$ cat src/rtl/ahb3lite_pkg.sv
// Shared AHB-Lite encodings plus the memory slave's FSM state type.
package ahb3lite_pkg;

  typedef enum logic [1:0] {
    IDLE   = 2'b00,
    BUSY   = 2'b01,
    NONSEQ = 2'b10,
    SEQ    = 2'b11
  } HTRANS_state;

  typedef enum logic [2:0] {
    SINGLE = 3'b000,
    INCR   = 3'b001,
    WRAP4  = 3'b010,
    INCR4  = 3'b011,
    WRAP8  = 3'b100,
    INCR8  = 3'b101,
    WRAP16 = 3'b110,
    INCR16 = 3'b111
  } HBURST_Type;

  typedef enum logic {
    OKAY  = 1'b0,
    ERROR = 1'b1
  } HRESP_state;

  localparam logic [2:0] BYTE     = 3'b000;
  localparam logic [2:0] HALFWORD = 3'b001;
  localparam logic [2:0] WORD     = 3'b010;

  localparam logic WRITE = 1'b1;
  localparam logic READ  = 1'b0;

  typedef enum logic [2:0] {
    S_IDLE,
    S_WAIT,
    S_DATA,
    S_ERR1,
    S_ERR2
  } slave_state;

  // Widened compare keeps the clamp meaningful for any limit value.
  function automatic logic [2:0] clamp_wait(input logic [2:0] req, input logic [2:0] lim);
    return ({1'b0, req} > {1'b0, lim}) ? lim : req;
  endfunction

endpackage

$ cat src/rtl/ahb3lite_word_ram.sv
// Word-wide RAM with one synchronous write port and one registered read port.
module ahb3lite_word_ram #(
  parameter int ADDR_W = 6
) (
  input  logic              i_clk,
  input  logic              i_rst,
  input  logic              i_we,
  input  logic [ADDR_W-1:0] i_waddr,
  input  logic [31:0]       i_wdata,
  input  logic              i_re,
  input  logic [ADDR_W-1:0] i_raddr,
  output logic [31:0]       o_rdata
);

  logic [31:0] r_mem [2**ADDR_W];

  // NOTE: storage arrays carry no reset so they map onto RAM macros; only the read register resets.
  always_ff @(posedge i_clk) begin
    if (i_we) r_mem[i_waddr] <= i_wdata;
  end

  // A same-edge write is not visible here; the slave forwards around it.
  always_ff @(posedge i_clk or posedge i_rst) begin
    if (i_rst)     o_rdata <= '0;
    else if (i_re) o_rdata <= r_mem[i_raddr];
  end

endmodule

$ cat src/rtl/ahb3lite_mem_slave.sv
// AHB-Lite word memory responder with programmable wait states, ERROR
// responses for illegal accesses, and write statistics for bus verification.
module ahb3lite_mem_slave
  import ahb3lite_pkg::*;
#(
  parameter int                 ADDR_W   = 6,
  parameter logic [31-ADDR_W:0] REGION   = '0,
  parameter int                 MAX_WAIT = 7
) (
  input  logic        HCLK,
  input  logic        HRESET,
  input  logic        HSEL,
  input  logic [31:0] HADDR,
  input  logic        HWRITE,
  input  logic [2:0]  HSIZE,
  input  HBURST_Type  HBURST,
  input  HTRANS_state HTRANS,
  input  logic [31:0] HWDATA,
  input  logic        HREADY,
  output logic [31:0] HRDATA,
  output logic        HREADYOUT,
  output HRESP_state  HRESP,
  input  logic [2:0]  i_wait_n,
  output logic [5:0]  o_wr_count,
  output logic [31:0] o_last_addr,
  output logic [31:0] o_last_data,
  output logic [7:0]  o_err_count
);

  localparam logic [2:0] MAX_WAIT_C = 3'(MAX_WAIT);

  slave_state        r_state;
  slave_state        w_next;
  logic [2:0]        r_wait_cnt;
  logic [31:0]       r_addr;
  logic [ADDR_W-1:0] r_idx;
  logic              r_write;
  logic              r_nonseq;
  logic              r_fwd;
  logic [31:0]       r_fwd_data;

  logic              w_trans_ok;
  logic              w_ready_state;
  logic              w_accept;
  logic              w_error;
  logic [ADDR_W-1:0] w_idx;
  logic [2:0]        w_wait;
  logic              w_wr_done;
  logic              w_rd_accept;
  logic              w_fwd;
  logic [31:0]       w_ram_rdata;
  logic              w_unused_burst;

  // Burst type is informational only; the slave treats every beat alike.
  assign w_unused_burst = ^HBURST;

  assign w_trans_ok    = (HTRANS == NONSEQ) || (HTRANS == SEQ);
  assign w_ready_state = r_state inside {S_IDLE, S_DATA, S_ERR2};
  assign w_accept      = HSEL && HREADY && w_trans_ok && w_ready_state;
  assign w_error       = (HADDR[31:ADDR_W] != REGION) || (HSIZE != WORD);
  assign w_idx         = HADDR[ADDR_W-1:0];
  assign w_wait        = clamp_wait(i_wait_n, MAX_WAIT_C);
  assign w_wr_done     = (r_state == S_DATA) && r_write;
  assign w_rd_accept   = w_accept && !w_error && (HWRITE == READ);
  // A read accepted while the same word is being written must see the new data.
  assign w_fwd         = w_rd_accept && w_wr_done && (w_idx == r_idx);

  // NOTE: sequential state uses non-blocking assignments so every flop samples pre-edge values.
  always_ff @(posedge HCLK or posedge HRESET) begin
    if (HRESET) r_state <= S_IDLE;
    else        r_state <= w_next;
  end

  // NOTE: the default assignment first keeps this block free of inferred latches.
  always_comb begin
    w_next = r_state;
    unique case (r_state)
      S_IDLE, S_DATA, S_ERR2: begin
        if (!w_accept)         w_next = S_IDLE;
        else if (w_error)      w_next = S_ERR1;
        else if (w_wait != '0) w_next = S_WAIT;
        else                   w_next = S_DATA;
      end
      S_WAIT:  if (r_wait_cnt == '0) w_next = S_DATA;
      S_ERR1:  w_next = S_ERR2;
      default: w_next = S_IDLE;
    endcase
  end

  always_comb begin
    HREADYOUT = 1'b1;
    HRESP     = OKAY;
    unique case (r_state)
      S_WAIT:  HREADYOUT = 1'b0;
      S_ERR1: begin
        HREADYOUT = 1'b0;
        HRESP     = ERROR;
      end
      S_ERR2:  HRESP = ERROR;
      default: ;
    endcase
  end

  always_ff @(posedge HCLK or posedge HRESET) begin
    if (HRESET) begin
      r_wait_cnt <= '0;
      r_addr     <= '0;
      r_idx      <= '0;
      r_write    <= 1'b0;
      r_nonseq   <= 1'b0;
    end else if (w_accept) begin
      r_wait_cnt <= (w_wait != '0) ? w_wait - 3'd1 : '0;
      r_addr     <= HADDR;
      r_idx      <= w_idx;
      r_write    <= (HWRITE == WRITE);
      r_nonseq   <= (HTRANS == NONSEQ);
    end else if (r_state == S_WAIT && r_wait_cnt != '0) begin
      r_wait_cnt <= r_wait_cnt - 3'd1;
    end
  end

  always_ff @(posedge HCLK or posedge HRESET) begin
    if (HRESET) begin
      r_fwd      <= 1'b0;
      r_fwd_data <= '0;
    end else if (w_rd_accept) begin
      r_fwd      <= w_fwd;
      r_fwd_data <= HWDATA;
    end
  end

  always_ff @(posedge HCLK or posedge HRESET) begin
    if (HRESET) begin
      o_wr_count  <= '0;
      o_last_addr <= '0;
      o_last_data <= '0;
      o_err_count <= '0;
    end else begin
      if (w_wr_done) begin
        o_last_addr <= r_addr;
        o_last_data <= HWDATA;
        o_wr_count  <= r_nonseq ? 6'd1 : o_wr_count + 6'd1;
      end
      if (r_state == S_ERR2 && o_err_count != 8'hFF) o_err_count <= o_err_count + 8'd1;
    end
  end

  ahb3lite_word_ram #(.ADDR_W(ADDR_W)) u_ram (
    .i_clk   (HCLK),
    .i_rst   (HRESET),
    .i_we    (w_wr_done),
    .i_waddr (r_idx),
    .i_wdata (HWDATA),
    .i_re    (w_rd_accept),
    .i_raddr (w_idx),
    .o_rdata (w_ram_rdata)
  );

  assign HRDATA = r_fwd ? r_fwd_data : w_ram_rdata;

endmodule

$ cat config.mk
export PLATFORM = ihp-sg13g2
export DESIGN_NAME = ahb3lite_mem_slave
export DESIGN_NICKNAME = d
export VERILOG_FILES = /design/src/rtl/ahb3lite_pkg.sv /design/src/rtl/ahb3lite_word_ram.sv /design/src/rtl/ahb3lite_mem_slave.sv
export SDC_FILE = /design/constraint.sdc
export NUM_CORES = 2
export LEC_CHECK = 0
export BUFFER_PORTS_ARGS = -buffer_cell sg13g2_buf_1
export CORE_ASPECT_RATIO = 1.4
export CORE_MARGIN = 20
export CORE_UTILIZATION = 46
export DETAILED_ROUTE_END_ITERATION = 10
export GPL_TIMING_DRIVEN = 0
export PLACE_DENSITY = 0.62
export SETUP_SLACK_MARGIN = 0.1
export SYNTH_ARGS = -nofsm -noshare
export SYNTH_HDL_FRONTEND = slang
export SYNTH_SLANG_ARGS = --single-unit
$ cat constraint.sdc
create_clock -name HCLK -period 4.22 [get_ports HCLK]
set_clock_uncertainty 0.2 [all_clocks]
set_input_delay 0.422 -clock HCLK [delete_from_list [all_inputs] [get_ports HCLK]]
set_output_delay 0.422 -clock HCLK [all_outputs]
set_load 0.005 [all_outputs]
# ---- Word-level counts from Yosys, hierarchy flattened
# Memory sizes are Yosys's and may differ from the RTL's. A register that Yosys moved wholly into a read port is not among the register bits.
# Index checks and enable logic that the tools add are counted.
dict set report classes {
  div_mod_pow 0
  add_sub_neg 4
  n_eq_ne 10
  multipliers 0
  mux 14
  bitwise 1
  magnitude_cmp 0
  shifts 0
  n_reduce_logical 23
}
# op n
set op_table {}
lappend op_table {{$mux W32} 1}
lappend op_table {{$reduce_bool A26 Y1} 1}
lappend op_table {{$mux W3} 4}
lappend op_table {{$logic_and A1 B1 Y1} 10}
lappend op_table {{$pmux W3 S3} 1}
lappend op_table {{$reduce_bool A3 Y1} 3}
lappend op_table {{$add A8 B1 Y8 const B} 1}
lappend op_table {{$ne A8 B8 Y1 const B} 1}
lappend op_table {{$add A6 B1 Y6 const B} 1}
lappend op_table {{$eq A3 B2 Y1 const B} 2}
lappend op_table {{$eq A6 B6 Y1} 1}
lappend op_table {{$logic_not A3 Y1} 2}
lappend op_table {{$mux W2} 3}
lappend op_table {{$mux W6} 1}
lappend op_table {{$sub A3 B1 Y3 const B} 2}
lappend op_table {{$eq A2 B2 Y1 const B} 2}
lappend op_table {{$mux W1} 4}
lappend op_table {{$reduce_or A2 Y1} 2}
lappend op_table {{$eq A3 B1 Y1 const B} 1}
lappend op_table {{$eq A3 B3 Y1 const B} 1}
lappend op_table {{$ne A3 B2 Y1 const B} 1}
lappend op_table {{$reduce_or A3 Y1} 1}
lappend op_table {{$logic_or A1 B1 Y1} 2}
lappend op_table {{$ne A2 B2 Y1 const B} 1}
lappend op_table {{other kinds (3)} 3}
dict set report word_totals {
  word_cells 65
  reg_bits 157
  inputBits 80
  out_inout_bits 112
  mem_bits_ro 0
  ramBits 2048
  n_memories 1
  latch_bits 0
}
# memory depth width rd rd_clocked_by_memory_dff wr line_no
set mem_list {}
lappend mem_list {u_ram.r_mem 64 32 1 1 1 ahb3lite_word_ram.sv:15} ;# logic [31:0] r_mem [2**ADDR_W];

# ---- Logic depth before layout (Yosys ltp)
dict set report depth {
  word_depth 8
  ltp_mapped 10
  mapped_depth_nobuf 6
}

# ---- By module
# A second synthesis with hierarchy kept.
dict set report hier_totals {
  hier_cells 6776
  area_unflattened_um2 191283.5
}
# module area_each_um2 n_inst cells_per_inst seq_area_each_um2
set modules_own_cells {}
lappend modules_own_cells {ahb3lite_word_ram 179404.6 1 6320 101896.7}
lappend modules_own_cells {ahb3lite_mem_slave 11878.9 1 456 7397.3}

# ---- Worst setup path after synthesis
# OpenSTA, ideal clock, no wires.
dict set report synth_path {
  path_type {in2reg}
  startpoint {in HADDR[2]}
  endpoint {reg u_ram.o_rdata[1] (read register of u_ram.r_mem)}
  setup_ns 0.127
  arrival_time_ns 1.479
  path_stages 8
  path_buffers 4
  setup_slack_ns 2.414
  required_time_ns 3.893
  path_cell_list {buf_8 > buf_4 > buf_4 > buf_4 > mux4_1 > mux4_1 > a22oi_1 > nand3_1}
}
# element line_no
set synth_lines {}
lappend synth_lines {{start: declaration} ahb3lite_mem_slave.sv:13} ;# input logic [31:0] HADDR,
lappend synth_lines {{end: declaration} ahb3lite_word_ram.sv:12} ;# output logic [31:0] o_rdata

==> impl_metrics.csv <==
group,metric,value,unit
cells_and_area,drive_gt1_frac,0.0909,
critical_path,slowest_delay,0.68,ns
critical_path,cp-end-kind,"register",
pwr,p_int,0.0510,W
critical_path,worst_path_most_repeated_cell,"buf_1",
floorplanning,die_w,580,µm
drt,wl_metal3,263000,µm
cells_and_area,area_delta_synth_final,21.0,%
sta,fin_crit_sh,1.04,
floorplanning,initial_utilization,0.463,
drt,wl_per_cell,63.8,µm
pwr,comb_power_share,0.108,
sta,finalSetupViolCount,5,
place,globalplace.congestion,0.535,
clocking,cts.sinks,2231,
sta,rsz0062_at_grt,"no",
sta,relSlewSlack,0.549,
critical_path,crit_chain,"buf_4 -> buf_1 -> buf_8 -> buf_1 -> buf_8 -> buf_1 -> buf_4 -> buf_1 -> buf_1 -> buf_2 -> nand4_1 -> nand3_1",
synth,synth_top_area_frac,0.582,
sta,hold_viol_final,0,
critical_path,start_kind,"input pin",
pwr,powerDensity,275,nW/µm²
synth,syn_area_per_cell,27.9,µm²
drt,wl,640000,µm
grt,grt_pass1_vias,69600,
synth,yosysUniqueCellTypes,36,
synth,yosysSeqAreaShare,0.582,
clocking,tritoncts,"built",
cells_and_area,fillCellCount,19800,
status,violations,"fanout limit, setup timing",
drt,drtIter0Drc,7339,
synth,yosys_warnings,1,
floorplanning,dieArea,462000,µm²
synth,synth_area,188000,µm²
floorplanning,die_h,796,µm
synth,syn_inst,6729,
critical_path,critPathMaxFanout,8,
cells_and_area,final_area,227000,µm²
drt,metal4_length,71200,µm
floorplanning,tap_cells,0,
sta,drv_fanout,1,
pwr,cellLeakagePower,13000,nW
pwr,clockPowerShare,0.328,
floorplanning,io_pins,192,
drt,vias_per_cell,7.11,
sta,period_needed,4.38,ns
critical_path,critical_path_class,"in -> reg",
sta,fin_ws,-0.157,ns
cells_and_area,nets,10100,
place,dp_hpwl,519000,µm
pwr,swShare,0.185,
drt,drc,0,
grt,grt-ovfl-total,0,
grt,grt_max_degree,9,
drt,metal2_length,302000,µm
flow_run,drv_cap,0,
drt,drtAntennaViolNets,0,
drt,vias,71400,
sta,slew_violations,0,
clocking,cts_buffers,352,
critical_path,arrival,4.47,ns
sta,max_freq,0.228,GHz
grt,grt_pass1_wl,817000,µm
grt,antenna_found_initial,27,
place,postPlaceCellArea,208000,µm²
clocking,clock_latency,0.45,ns
clocking,htree_levels,6,
clocking,cts-root-buf,"buf_16",
clocking,cts_buffer_depth,4,
clocking,clk_pin_slew,0.03,ns
cells_and_area,final_util,0.560,
floorplanning,core_area,406000,µm²
pwr,seqPwrFrac,0.564,
synth,ys_ff_latch,2231,
place,io_buffers,150,
floorplanning,fp-row-count,199,
min_path,holdCritPathClass,"reg -> reg",
status,outcome,"complete, but fails checks",
pwr,p_switching,0.0116,W
place,pre_cts_ws,-1.40,ns
sta,worstMarginPinSlew,1.13,ns
pwr,ir_drop,5.42,mV
synth,synthTopCellsByArea,"dfrbpq_1 58%, mux2_1 22%, mux4_1 10%",
critical_path,cp.required,4.32,ns
drt,drt_first_pass_iters,6,
synth,synth_area_leader_cell,"dfrbpq_1",
critical_path,crit_slowest_cell,"nand4_1",
grt,grt_use_total,0.173,
## Yosys cell counts, drive strengths merged
cell type / n
mux2: 2257
dfrbpq: 2231
buf: 799
mux4: 504
o21ai: 139
nand2b: 125
nor2: 122
a22oi: 121
nand2: 109
nand3: 94
nor3: 35
nor4: 29
inv: 25
nand4: 25
a21oi: 24
nor2b: 21
and2: 13
a221oi: 11
or2: 11
and4: 8
xnor2: 7
xor2: 6
and3: 5
a21o: 3
or4: 3
or3: 1
tiehi: 1
## metrics by stage
step / cells / power [W] / setup TNS [ns] / hold WS (ns)
2_1_floorplan: 8776 / 0.0394 / 0 / 0.0702
3_3_place_gp: 8926 / 0.0414 / -360.83 / 0.0731
3_5_place_dp: 9576 / 0.0420 / -23.64 / 0.0815
4_1_cts: 10000 / 0.0622 / 0 / 0.00206
5_1_grt: 10000 / 0.0637 / 0 / 0.0146
6_report: 10000 / 0.0626 / -0.600 / 0.0848
## cells by family (layout without fill, tap and decap cells)
kind of cell,count (synthesis),after routing,share of synthesized area
and+or+nand+nor,601,601,0.0285
DFF,2231,2231,0.582
muxes,2761,2761,0.320
buffers and inverters,824,2074,0.0524
AOI/OAI and AO/OA,298,298,0.0159
other,1,2056,0.0000386
xor gates and xnor gates,13,13,0.00100
## repair_timing
action	4_1_cts	5_1_grt
gates resized for setup	6	2
pin swaps	0	0
setup buffers	0	0
hold buffers	56	0
endpoints found under the setup margin	23	5
hold endpoints to repair	131	0
## state kept, by name, summed over array words and instances, names as in the netlist
register       cells
o_err_count        8
o_last_addr       32
o_last_data       32
o_wr_count         6
r_addr            32
r_fwd              1
r_fwd_data        32
r_nonseq           1
r_state            3
r_wait_cnt         3
r_write            1
u_ram.o_rdata     32
u_ram.r_mem     2048
## path summary, 6_finish.rpt
path / start / to / slack, ns / cells after the start
max: HADDR[5] / u_ram.o_rdata[22] / -0.16 / 12
max in group asynchronous: HRESET / r_fwd_data[27] / 2.09 / 6
max reg2reg: r_state[2] / r_fwd_data[13] / 0.89 / 12
min in group asynchronous: HRESET / u_ram.o_rdata[22] / 0.58 / 3
min: o_err_count[1] / o_err_count[1] / 0.08 / 1
min reg2reg: o_err_count[1] / o_err_count[1] / 0.08 / 1
## critical path, delay by kind of cell
family / cells / cell delay [ns]
buf+inv: 10 / 3.19
simple gates: 2 / 0.81
## cells in the final DEF, fill, tap and decap left out, types with 125 or more instances in the layout
master,n
buf_1,1101
buf_16,394
buf_2,134
buf_4,253
dfrbpq_1,2231
mux2_1,2257
mux4_1,504
nand2b_1,125
o21ai_1,139
tiehi,2048
## final cells by class
type	instances	area, µm²	share of cell area
repair buffers	856	6740	0.0296
flip-flops and latches	2231	109000	0.481
inverters	25	140	0.000615
diodes	8	43.5	0.000192
multi-input cells	3673	68700	0.302
tie cells	2048	14900	0.0654
clock inverters	1	5.44	0.0000239
clock buffers	393	17800	0.0784
plain buffers	799	9690	0.0427
## per-layer routing
layer / part of all wire / track usage
Metal2: 0.47 / 0.403
Metal3: 0.41 / 0.258
Metal4: 0.11 / 0.0465
Metal5: 0.0054 / 0.00177
## power groups by stage
stage,logic [W],registers (W),clock network (W)
floorplan,0.00446,0.0349,0
global placement,0.00609,0.0353,0
detailed placement,0.00653,0.0355,0
CTS,0.00664,0.0352,0.0203
global route,0.00715,0.0355,0.0210
finish,0.00675,0.0353,0.0205
Power figures use the tool's default switching activity.
